$ cat config.mk
export PLATFORM = ihp-sg13g2
export DESIGN_NAME = wb_port_arbiter
export DESIGN_NICKNAME = d
export VERILOG_FILES = /design/src/rtl/wb_port_arbiter.sv
export SDC_FILE = /design/constraint.sdc
export NUM_CORES = 1
export LEC_CHECK = 0
export BUFFER_PORTS_ARGS = -buffer_cell sg13g2_buf_4
export CAP_MARGIN = 20
export CORE_AREA = 20 20 155 225
export CTS_BUF_LIST = sg13g2_buf_16
export DETAILED_ROUTE_END_ITERATION = 8
export DIE_AREA = 0 0 175 245
export MAX_ROUTING_LAYER = Metal4
export PLACE_DENSITY = 0.55
export SYNTH_ARGS = -nofsm -noshare
export SYNTH_HDL_FRONTEND = slang
export SYNTH_SLANG_ARGS = --single-unit
$ cat constraint.sdc
create_clock -name clk -period 1.1 [get_ports clk]
set_input_delay 0.11 -clock clk [delete_from_list [all_inputs] [get_ports clk]]
set_output_delay 0.11 -clock clk [all_outputs]
set_load 0.02 [all_outputs]
$ cat src/rtl/wb_port_arbiter.sv
// Write-back port arbiter: grants the register-file write port to the ALU/link or load-return channel.
// Optional statistics counters are enabled with `define WB_ARB_STATS_EN.
//
// state    | meaning
// PRI_LOAD | load channel wins conflicts; ALU refusals are counted
// PRI_ALU  | ALU channel wins for one grant after MAX_WAIT refusals
module wb_port_arbiter #(
  parameter int XLEN     = 32,
  parameter int MAX_WAIT = 4
) (
  input  logic            clk,
  input  logic            rst_n,
  input  logic            alu_valid,
  output logic            alu_ready,
  input  logic [4:0]      alu_rd,
  input  logic [XLEN-1:0] alu_result,
  input  logic            alu_is_link,
  input  logic [XLEN-1:0] alu_pc,
  input  logic            ld_valid,
  output logic            ld_ready,
  input  logic [4:0]      ld_rd,
  input  logic [XLEN-1:0] ld_data,
  output logic [1:0]      wb_sel,
  output logic [XLEN-1:0] wb_alu_result,
  output logic [XLEN-1:0] wb_read_data,
  output logic [XLEN-1:0] wb_pc,
  output logic [4:0]      wb_rd,
  output logic            wb_we,
  output logic            starve_flag
`ifdef WB_ARB_STATS_EN
  ,
  output logic [31:0]     conflict_cnt,
  output logic [15:0]     starve_cnt
`endif
);

  localparam logic [0:0] PRI_LOAD   = 1'b0;
  localparam logic [0:0] PRI_ALU    = 1'b1;
  localparam logic [3:0] MAX_WAIT_C = 4'(MAX_WAIT);

  logic [0:0] state, state_next;
  logic [3:0] wait_cnt, wait_next;
  logic       alu_xfer, ld_xfer, forced;

  // Readies are gated by rst_n so nothing is accepted while reset is held.
  always_comb begin
    alu_ready = 1'b0;
    ld_ready  = 1'b0;
    if (rst_n) begin
      if (state == PRI_LOAD) begin
        if (ld_valid)       ld_ready  = 1'b1;
        else if (alu_valid) alu_ready = 1'b1;
      end else begin
        if (alu_valid)      alu_ready = 1'b1;
        else if (ld_valid)  ld_ready  = 1'b1;
      end
    end
  end

  assign alu_xfer = alu_valid && alu_ready;
  assign ld_xfer  = ld_valid && ld_ready;
  assign forced   = alu_xfer && (state == PRI_ALU) && ld_valid;

  always_comb begin
    wait_next = wait_cnt;
    if (alu_xfer)
      wait_next = 4'd0;
    else if (alu_valid && (wait_cnt != MAX_WAIT_C))
      wait_next = wait_cnt + 4'd1;
  end

  // Switching on the next count lets the forced grant land right after the last refusal.
  always_comb begin
    state_next = state;
    case (state)
      PRI_LOAD: if (wait_next == MAX_WAIT_C) state_next = PRI_ALU;
      PRI_ALU:  if (alu_xfer || !alu_valid) state_next = PRI_LOAD;
      default:  state_next = PRI_LOAD;
    endcase
  end

  always_ff @(posedge clk or negedge rst_n) begin
    if (!rst_n) begin
      state    <= PRI_LOAD;
      wait_cnt <= 4'd0;
    end else begin
      state    <= state_next;
      wait_cnt <= wait_next;
    end
  end

  always_ff @(posedge clk or negedge rst_n) begin
    if (!rst_n) begin
      wb_sel        <= 2'b00;
      wb_alu_result <= '0;
      wb_read_data  <= '0;
      wb_pc         <= '0;
      wb_rd         <= 5'd0;
      wb_we         <= 1'b0;
      starve_flag   <= 1'b0;
    end else begin
      wb_we       <= 1'b0;
      starve_flag <= 1'b0;
      if (alu_xfer) begin
        wb_sel        <= alu_is_link ? 2'b10 : 2'b00;
        wb_alu_result <= alu_result;
        wb_pc         <= alu_pc;
        wb_rd         <= alu_rd;
        wb_we         <= |alu_rd;
        starve_flag   <= forced;
      end else if (ld_xfer) begin
        wb_sel       <= 2'b01;
        wb_read_data <= ld_data;
        wb_rd        <= ld_rd;
        wb_we        <= |ld_rd;
      end
    end
  end

`ifdef WB_ARB_STATS_EN
  always_ff @(posedge clk or negedge rst_n) begin
    if (!rst_n) begin
      conflict_cnt <= 32'd0;
      starve_cnt   <= 16'd0;
    end else begin
      if (alu_valid && ld_valid)
        conflict_cnt <= conflict_cnt + 32'd1;
      if (forced && (starve_cnt != 16'hFFFF))
        starve_cnt <= starve_cnt + 16'd1;
    end
  end
`endif

endmodule

==> summary.txt, run 1 <==
Critical path
  – WP data required: 1.19 ns
  – CP max FO: 8
  – FF-to-FF End: wb_read_data[12]$_DFFE_PN0P_
  – Setup crit start kind: register
  – CP max stage cell: mux2_1
  – Worst R2R Path Depth: 6
  – CP bufs+invs: 3
  – CP delay by family, top: buffers and inverters
  – CP Capture Type: register
  – Register-to-Register Setup Slack: 0.09 ns
  – Cell-by-cell trace of the critical path: buf_1 > nand2_1 > nor2b_2 > buf_8 > buf_2 > mux2_1
  – Setup Crit Path Kind: reg2reg
  – CP peak stage delay: 0.19 ns
  – RR Startpoint: state$_DFF_PN0_
  – Arrival time worst endpoint: 1.11 ns

Route
  – Wire length on Metal3: 8350 microns
  – Highest metal used: Metal4
  – Drt initial violations: 88
  – DRC viols: 0
  – WL final: 19400 microns
  – Metal2 wire length: 11000 microns
  – Vias per cell: 5.32
  – Antenna Nets Post-Route: 0
  – TritonRoute pass-1 iters: 4
  – Routed wl Metal4: 26 microns
  – Drt wl/cell: 35.5 microns
  – Routed via count: 2907

Cells and area
  – Area occupied by multi-input gates: 2310 sq um
  – Most common cell after layout, fill and taps aside: buf_4
  – Area growth, synth to finish: 50.9%
  – Ant diodes: 0
  – Core Util, Final: 0.451
  – Fin nets: 657
  – Sequential cell area: 5390 sq um
  – Fraction of layout cells with a size suffix above 1: 0.473
  – Commonest non-fill, non-tap cells in the layout: buf_4, dfrbpq_1, mux2_1
  – Fill cell count: 1523

Clock tree
  – TritonCTS clock tree: built
  – Clk slew on worst S/H paths: 0.03 ns
  – Post_cts resized: 1
  – CTS root buf: buf_16
  – Skew-Pair Late Insertion Delay: 0.22 ns
  – Clock sink count: 110
  – Hold_buf cts: 0
  – TritonCTS Buffers: 17
  – Max clock buf depth: 2
  – Setup bufs post-CTS: 0
  – H-tree depth: 4

Hold path
  – Hold Crit Depth: 2
  – Hold Startpoint: alu_result[31]
  – WHS Endpoint: wb_alu_result[31]$_DFFE_PN0P_
  – Hold Path Class: in2reg

Placed design
  – HPWL Detailed: 16300 microns
  – Port bufs: 217
  – Routability-driven placement congestion ratio: 0.712

Flow run
  – Max Cap Viol: 0

Global route
  – Initial antenna violation count: 0
  – Grt ovf: 0
  – First-pass GRT wire length: 28400 microns
  – Largest net degree at the start of global routing: 17
  – Vias in the first global route: 3414
  – GRT Resource Usage Total: 0.0855

Synth
  – Simple-gate share of the synthesized area: 0.0277
  – Post-synth cell types: 22
  – Sequential fraction of the synthesis area: 0.670
  – Synth Cell Area: 8040 sq um
  – Mux contribution to synthesized area: 0.239
  – Cell count after synthesis: 272
  – Syn Area/Cell: 29.6 sq um
  – Largest family of logic cells by synthesized area: multiplexers
  – Primary FF master, synth: dfrbpq_1
  – Compound-Gate Fraction of Synth Area: 0.0158
  – Area share of xor/xnor cells in the synthesized design: 0.00361
  – Synth Register Bits: 110
  – Syn_nets: 383
  – YS warnings: 1

Power
  – Leak pwr: 1040 nW
  – Power per cell area: 1200 nW/um^2
  – Worst vdd ir: 0.0130 V

Timing
  – Worst Max-Slew Pin Slew: 0.234 ns
  – # setup viols final: 0
  – Max-fanout violation count: 1
  – Clk_skew: 0.00507 ns
  – Fin crit period: 1.01 ns
  – Relative slew slack: 0.907
  – Tcrit/Tclk final: 0.919
  – Setup TNS: 0 ns
  – Max-slew violation count: 0
  – FMAX: 990 MHz
  – Hold WS: 0.0834 ns
  – Final hold violations: 0
  – RSZ-0062 raised after global routing: no

Die
  – Chip Width: 175 microns
  – Die Area: 42900 sq um
  – TAP cells: 0
  – Core box area: 26900 sq um
  – Initial Utilization: 0.299
  – Ports: 218
  – Rows: 53
  – Die height: 245 microns

Run status
  – Status: finished with violations
  – Failing checks: max-fanout violations
## power by group
group	switching (mW)	internal, mW
Sequential	0.490	7.09
Clock	1.12	2.24
Combinational	1.55	2.13
## worst max path at each step
| stage | slack (ns) | to | from | cells past startpoint |
|---|---|---|---|---|
| after floorplan | 0.15 | wb_rd[0]$_DFFE_PN0P_ | state$_DFF_PN0_ | 6 |
| after global placement | 0.01 | wb_read_data[2]$_DFFE_PN0P_ | state$_DFF_PN0_ | 6 |
| after detailed placement | -0.004 | wb_read_data[17]$_DFFE_PN0P_ | state$_DFF_PN0_ | 6 |
| after CTS | 0.02 | wb_alu_result[8]$_DFFE_PN0P_ | state$_DFF_PN0_ | 5 |
| after global routing | 0.01 | wb_read_data[12]$_DFFE_PN0P_ | state$_DFF_PN0_ | 6 |
| final | 0.09 | wb_read_data[12]$_DFFE_PN0P_ | state$_DFF_PN0_ | 6 |
## final cells by class
cell class / count / area share
Inverter: 2 / 0.000897
Clock buffer: 17 / 0.0635
Multi-Input combinational cell: 145 / 0.190
Sequential cell: 110 / 0.444
Timing Repair Buffer: 270 / 0.301
Clock inverter: 2 / 0.000897
## state kept, by name, indices dropped and copies added (netlist names)
register and cells:
starve_flag 1, wb_sel 2, wb_pc 32, wb_read_data 32, wb_we 1, wb_rd 5, wb_alu_result 32, state 1
wait_cnt 4
## logic make-up after synthesis
group           after synthesis
compound gates               13
mux                         106
xor+xnor                      2
simple gates                 24
buf+inv                      17
flops                       110
## metrics by stage
step / setup slack, ns / cell area (sq um) / power, mW / cells
2_1_floorplan: 0.146 / 8040 / 9.21 / 272
3_3_place_gp: 0.0107 / 11300 / 11.3 / 527
3_5_place_dp: -0.00445 / 11300 / 11.4 / 527
4_1_cts: 0.0206 / 12100 / 14.8 / 546
5_1_grt: 0.0107 / 12100 / 15.2 / 546
6_report: 0.0896 / 12100 / 14.6 / 546
## synth_stat cells (3+ instances only)
cell type,number,area [sq um]
buf_8,11,259
o21ai_1,5,45.4
dfrbpq_1,110,5390
nand2_1,4,29.0
nor2b_1,3,27.2
mux2_1,106,1920
nand2b_1,4,36.3
nor2_1,5,36.3
a21oi_1,5,45.4
## layer usage
layer	vias to the layer above	GRT usage
Metal1	1593	-
Metal2	1308	0.162
Metal3	6	0.0926
Metal4	0	0
Metal5	-	-
Power figures use the tool's default switching activity.
==> run 2: changes to the inputs <==
Settings changed: CAP_MARGIN 20 to 15, CELL_PAD_IN_SITES_DETAIL_PLACEMENT from default to 1, CELL_PAD_IN_SITES_GLOBAL_PLACEMENT from default to 2, CORE_AREA 20 20 155 225 to 20 20 217 161, DIE_AREA 0 0 175 245 to 0 0 237 181, PLACE_DENSITY 0.55 to 0.75.
==> run 2 against run 1 <==
Net effect: the flow still finishes with violations (max-fanout violations); sequential power about the same; register-to-register slack about the same; sequential share of layout area decreased by 0.53 points; via count rose by 4.7%; critical path depth decreased by 2; largest power group unchanged; global-route usage is 0.099 points higher; count of clock-buffer cells in the layout did not move; non-clock buffer count shrank 4; power grew 0.71%; design area is 1.2% higher; combinational power increased by 3%.
==> summary.txt, run 2 (synthesized netlist as in run 1, its figures left out) <==
Timing
  – Tcrit/Tclk final: 0.925 (was 0.919)
  – RSZ-0062 raised after global routing: no (unchanged)
  – Worst Max-Slew Pin Slew: 0.245 ns (was 0.234 ns)
  – Fin crit period: 1.02 ns (was 1.01 ns)
  – Relative slew slack: 0.902 (was 0.907)
  – Final hold violations: 0 (unchanged)
  – # setup viols final: 0 (unchanged)
  – Clk_skew: 0.00845 ns (was 0.00507 ns)
  – Max-fanout violation count: 1 (unchanged)
  – Max-slew violation count: 0 (unchanged)
  – FMAX: 982 MHz (was 990 MHz)
  – Setup TNS: 0 ns (unchanged)

Die
  – TAP cells: 0 (unchanged)
  – Die height: 181 microns (was 245 microns)
  – Ports: 218 (unchanged)
  – Core box area: 26800 sq um (was 26900 sq um)
  – Rows: 36 (was 53)
  – Chip Width: 237 microns (was 175 microns)
  – Initial Utilization: 0.300 (was 0.299)
  – Die Area: 42900 sq um (about the same)

Clock tree
  – Skew-Pair Late Insertion Delay: 0.21 ns (was 0.22 ns)
  – Max clock buf depth: 2 (unchanged)
  – TritonCTS Buffers: 17 (unchanged)
  – H-tree depth: 4 (unchanged)
  – TritonCTS clock tree: built (unchanged)
  – CTS root buf: buf_16 (unchanged)
  – Clk slew on worst S/H paths: 0.03 ns (about the same)
  – Clock sink count: 110 (unchanged)

Placed design
  – Routability-driven placement congestion ratio: 0.691 (was 0.712)
  – Placed cell areas: 11400 sq um (was 11300 sq um)
  – HPWL Detailed: 17100 microns (was 16300 microns)
  – Port bufs: 217 (unchanged)

Run status
  – Status: finished with violations (unchanged)
  – Failing checks: max-fanout violations (unchanged)

Cells and area
  – Fraction of layout cells with a size suffix above 1: 0.474 (was 0.473)
  – Design Area, Final: 12300 sq um (was 12100 sq um)
  – Most common cell after layout, fill and taps aside: buf_4 (unchanged)
  – Largest regs: wb_alu_result: 32 flops, wb_pc: 32 flops, wb_read_data: 32 flops (unchanged)
  – Area growth, synth to finish: 52.7% (was 50.9%)
  – Fin nets: 653 (was 657)
  – Commonest non-fill, non-tap cells in the layout: buf_4, dfrbpq_1, mux2_1 (unchanged)
  – Ant diodes: 0 (unchanged)

Route
  – WL final: 20200 microns (was 19400 microns)
  – Metal2 wire length: 10600 microns (was 11000 microns)
  – Wire length on Metal3: 9520 microns (was 8350 microns)
  – Vias per cell: 5.62 (was 5.32)
  – Antenna Nets Post-Route: 0 (unchanged)
  – Drt wl/cell: 37.3 microns (was 35.5 microns)
  – DRC viols: 0 (unchanged)
  – Routed wl Metal4: 72 microns (was 26 microns)
  – Routed via count: 3045 (was 2907)
  – Drt initial violations: 51 (was 88)
  – TritonRoute pass-1 iters: 4 (unchanged)

Global route
  – Initial antenna violation count: 0 (unchanged)
  – First-pass GRT wire length: 29700 microns (was 28400 microns)
  – Largest net degree at the start of global routing: 17 (unchanged)
  – GRT Resource Usage Total: 0.0865 (was 0.0855)
  – Vias in the first global route: 3697 (was 3414)
  – Grt ovf: 0 (unchanged)

Critical path
  – Setup Crit Path Kind: reg2out (was reg2reg)
  – WP data required: 0.99 ns (was 1.19 ns)
  – Setup crit start kind: register (unchanged)
  – CP max FO: 5 (was 8)
  – CP Capture Type: output port (was register)
  – Arrival time worst endpoint: 0.91 ns (was 1.11 ns)

Power
  – Power per cell area: 1200 nW/um^2 (about the same)
  – Leak pwr: 994 nW (was 1040 nW)
  – Worst vdd ir: 0.0166 V (was 0.0130 V)

Hold path
  – Hold Path Class: in2reg (unchanged)

Flow run
  – Max Cap Viol: 0 (unchanged)
-- run 2: cell count changes in the layout (fill, tap and decap cells not counted), sizes merged --
cell	change
buf	-4
-- run 2: per-stage QoR --
step	power [mW]	worst slack (ns)	util	hold WS, ns	std cells
floorplan	9.21	0.146	-	0.204	272
global placement	11.4	0.0653	0.426	0.291	518
detailed placement	11.4	0.0276	0.426	0.287	518
CTS	14.9	0.0114	0.457	0.0587	537
global route	15.3	0.00388	0.459	0.0296	542
finish	14.7	0.0821	0.459	0.0807	542
-- run 2: repair_timing --
action                                  in CTS  in global routing
setup buffers                                0                  5
hold buffers                                 0                  0
endpoints found under the setup margin       2                  9
gates cloned                                 0                  0
resized for setup                            4                  3
-- run 2: critical path: stages (launching register included) --
cell and delay [ns]:
dfrbpq_1 0.17, nand2b_2 0.09, and3_2 0.18, buf_2 0.13, buf_4 0.12
-- run 2: cell type report --
class	instances	area (sq um)
clock buffer	17	771
clock inverter	2	10.9
sequential	110	5390
timing repair buffer	266	3790
fill	1630	14500
inverter	2	10.9
multi-input combinational	145	2310
-- run 2: worst paths after layout --
| kind | from | end | slack (ns) | depth (start not counted) |
|---|---|---|---|---|
| max | state$_DFF_PN0_ | alu_ready | 0.08 | 4 |
| min | ld_valid | starve_flag$_DFF_PN0_ | 0.08 | 3 |
| max reg2reg | state$_DFF_PN0_ | wb_rd[2]$_DFFE_PN0P_ | 0.09 | 6 |
| min reg2reg | wb_sel[1]$_DFFE_PN0P_ | wb_sel[1]$_DFFE_PN0P_ | 0.31 | 2 |
| max in group asynchronous | rst_n | wb_pc[10]$_DFFE_PN0P_ | 0.30 | 4 |
| min in group asynchronous | rst_n | wb_alu_result[4]$_DFFE_PN0P_ | 0.10 | 1 |
-- run 2: report_power, final --
group | switching, mW | internal (mW)
combinational | 1.58 | 2.19
sequential | 0.497 | 7.09
clock | 1.12 | 2.23
total | 3.20 | 11.5
-- run 2: layer usage --
| metal | up-vias | GRT usage | share of wire |
|---|---|---|---|
| Metal5 | - | - | 0 |
| Metal4 | 0 | 0 | 0.0036 |
| Metal3 | 8 | 0.108 | 0.47 |
| Metal2 | 1447 | 0.146 | 0.52 |
| Metal1 | 1590 | - | - |
==> run 3: changes to the inputs <==
Settings changed: HOLD_SLACK_MARGIN from default to 0.15, RECOVER_POWER from default to 100.
==> run 3 against run 2 <==
Net effect: the flow still finishes with violations (max-fanout violations); worst hold slack improved by 0.11 ns; die area did not move; clock skew rose by 0.00073 ns; final cell count rose by 19%; sequential share of layout area fell by 2.8 points; sequential power fell by 0.7%; power fell by 3.6%; count of clock-buffer cells in the layout did not move; combinational power fell by 13%; largest cell class unchanged; largest power group unchanged.
==> summary.txt, run 3 (synthesized netlist as in run 1, its figures left out) <==
Run status
  – Status: finished with violations (unchanged)
  – Failing checks: max-fanout violations (unchanged)

Timing
  – Max-fanout violation count: 1 (unchanged)
  – Max-slew violation count: 0 (unchanged)
  – FMAX: 961 MHz (was 982 MHz)
  – Final hold violations: 0 (unchanged)
  – RSZ-0062 raised after global routing: no (unchanged)
  – Setup TNS: 0 ns (unchanged)
  – Clk_skew: 0.00918 ns (was 0.00845 ns)
  – Tcrit/Tclk final: 0.946 (was 0.925)
  – Worst Max-Slew Pin Slew: 0.254 ns (was 0.245 ns)
  – Fin crit period: 1.04 ns (was 1.02 ns)
  – Setup ws final: 0.0594 ns (was 0.0821 ns)
  – # setup viols final: 0 (unchanged)
  – Relative slew slack: 0.899 (was 0.902)

Die
  – Core box area: 26800 sq um (unchanged)
  – Rows: 36 (unchanged)
  – Die height: 181 microns (unchanged)
  – TAP cells: 0 (unchanged)
  – Ports: 218 (unchanged)
  – Die Area: 42900 sq um (unchanged)
  – Initial Utilization: 0.300 (unchanged)
  – Chip Width: 237 microns (unchanged)

Route
  – DRC viols: 0 (unchanged)
  – Vias per cell: 5.41 (was 5.62)
  – Drt wl/cell: 35.8 microns (was 37.3 microns)
  – Routed wl Metal4: 49 microns (was 72 microns)
  – Drt initial violations: 97 (was 51)
  – Routed via count: 3484 (was 3045)
  – Antenna Nets Post-Route: 0 (unchanged)
  – Wire length on Metal3: 9810 microns (was 9520 microns)
  – WL final: 23100 microns (was 20200 microns)
  – Metal2 wire length: 13200 microns (was 10600 microns)
  – TritonRoute pass-1 iters: 4 (unchanged)

Critical path
  – RR Startpoint: state$_DFF_PN0_ (unchanged)
  – Setup Crit Path Kind: reg2reg (was reg2out)
  – Arrival time worst endpoint: 1.14 ns (was 0.91 ns)
  – CP Capture Type: register (was output port)
  – Setup crit start kind: register (unchanged)
  – Register-to-Register Setup Slack: 0.06 ns (was 0.09 ns)
  – WP data required: 1.20 ns (was 0.99 ns)
  – CP max FO: 8 (was 5)
  – FF-to-FF End: wb_alu_result[22]$_DFFE_PN0P_ (was wb_rd[2]$_DFFE_PN0P_)
  – Worst R2R Path Depth: 6 (unchanged)

Power
  – Leak pwr: 944 nW (was 994 nW)
  – Logic gate share of total power: 0.232 (was 0.256)
  – Clock power share: 0.237 (was 0.228)
  – Psw: 3.25 mW (was 3.20 mW)
  – P_int: 10.9 mW (was 11.5 mW)
  – Seq pwr share: 0.531 (was 0.516)
  – Power per cell area: 1080 nW/um^2 (was 1200 nW/um^2)
  – Worst vdd ir: 0.0142 V (was 0.0166 V)
  – Switching Share: 0.229 (was 0.217)

Clock tree
  – TritonCTS clock tree: built (unchanged)
  – Clk slew on worst S/H paths: 0.03 ns (about the same)
  – H-tree depth: 4 (unchanged)
  – Max clock buf depth: 2 (unchanged)
  – Skew-Pair Late Insertion Delay: 0.21 ns (about the same)
  – TritonCTS Buffers: 17 (unchanged)
  – CTS root buf: buf_16 (unchanged)
  – Clock sink count: 110 (unchanged)

Cells and area
  – Non-Filler Instances: 644 (was 542)
  – Largest regs: wb_alu_result: 32 flops, wb_pc: 32 flops, wb_read_data: 32 flops (unchanged)
  – Area occupied by multi-input gates: 2310 sq um (unchanged)
  – Sequential cell area: 5390 sq um (unchanged)
  – Core Util, Final: 0.490 (was 0.459)
  – Ant diodes: 0 (unchanged)
  – Fin nets: 755 (was 653)
  – Most common cell after layout, fill and taps aside: buf_1 (was buf_4)
  – Commonest non-fill, non-tap cells in the layout: buf_1, buf_4, dfrbpq_1 (was buf_4, dfrbpq_1, mux2_1)
  – Fill cell count: 1604 (was 1630)
  – Fraction of layout cells with a size suffix above 1: 0.231 (was 0.474)
  – Area growth, synth to finish: 63.2% (was 52.7%)

Hold path
  – Hold Startpoint: ld_rd[4] (was ld_valid)
  – Hold Path Class: in2reg (unchanged)
  – WHS Endpoint: wb_we$_DFF_PN0_ (was starve_flag$_DFF_PN0_)
  – Hold Crit Depth: 4 (was 3)

Global route
  – Grt ovf: 0 (unchanged)
  – Vias in the first global route: 4114 (was 3697)
  – First-pass GRT wire length: 34100 microns (was 29700 microns)
  – Initial antenna violation count: 0 (unchanged)
  – GRT Resource Usage Total: 0.0987 (was 0.0865)
  – Largest net degree at the start of global routing: 17 (unchanged)

Placed design
  – Pre-CTS setup slack: 0.0276 ns (unchanged)
  – Routability-driven placement congestion ratio: 0.691 (unchanged)
  – Placed cells: 518 (unchanged)
  – Port bufs: 217 (unchanged)
  – HPWL Detailed: 17100 microns (unchanged)

Flow run
  – Max Cap Viol: 0 (unchanged)
run 3: area by class of cell:
class,instances,share of cell area
repair buffers,368,0.353
clock inverters,2,0.000830
multi-input cells,145,0.176
inverters,2,0.000830
clock buffers,17,0.0588
flip-flops and latches,110,0.411
run 3: worst max path at each step:
stage / to / startpoint / cells past startpoint
global route: ld_ready / state$_DFF_PN0_ / 6
detailed placement: wb_alu_result[3]$_DFFE_PN0P_ / state$_DFF_PN0_ / 5
floorplan: wb_rd[0]$_DFFE_PN0P_ / state$_DFF_PN0_ / 6
CTS: ld_ready / state$_DFF_PN0_ / 6
finish: wb_alu_result[22]$_DFFE_PN0P_ / state$_DFF_PN0_ / 6
global placement: wb_alu_result[1]$_DFFE_PN0P_ / state$_DFF_PN0_ / 5
run 3: power by group through the flow:
stage	sequential, mW	combinational (mW)	clock, mW
finish	7.54	3.28	3.36
detailed placement	7.64	3.80	0
global placement	7.63	3.77	0
CTS	7.61	4.07	3.44
global route	7.66	3.53	3.58
floorplan	8.19	1.02	0
run 3: stage by stage:
stage	hold WS, ns	instance area, sq um	total power [mW]
after floorplan	0.204	8040	9.21
after global placement	0.291	11400	11.4
after detailed placement	0.287	11400	11.4
after CTS	0.170	13900	15.1
after global routing	0.214	13100	14.8
final	0.190	13100	14.2
run 3: what timing repair did:
item,4_1_cts,5_1_grt
endpoints found under the setup margin,2,9
resized for setup,4,3
hold endpoints to repair,100,0
setup buffers,0,5
hold buffers,102,0
run 3: layer usage:
metal   GRT usage  vias up  part of all wire
Metal2      0.184     1680              0.57
Metal3      0.110        9              0.43
Metal4          0        0            0.0021
Metal5          -        -                 0
Metal1          -     1795                 -
run 3: critical path, stage by stage, from the launching register on:
cell and delay, ns:
dfrbpq_1 0.17, nand2b_2 0.09, and3_2 0.18, buf_8 0.11, buf_16 0.08, buf_4 0.12, mux2_1 0.18
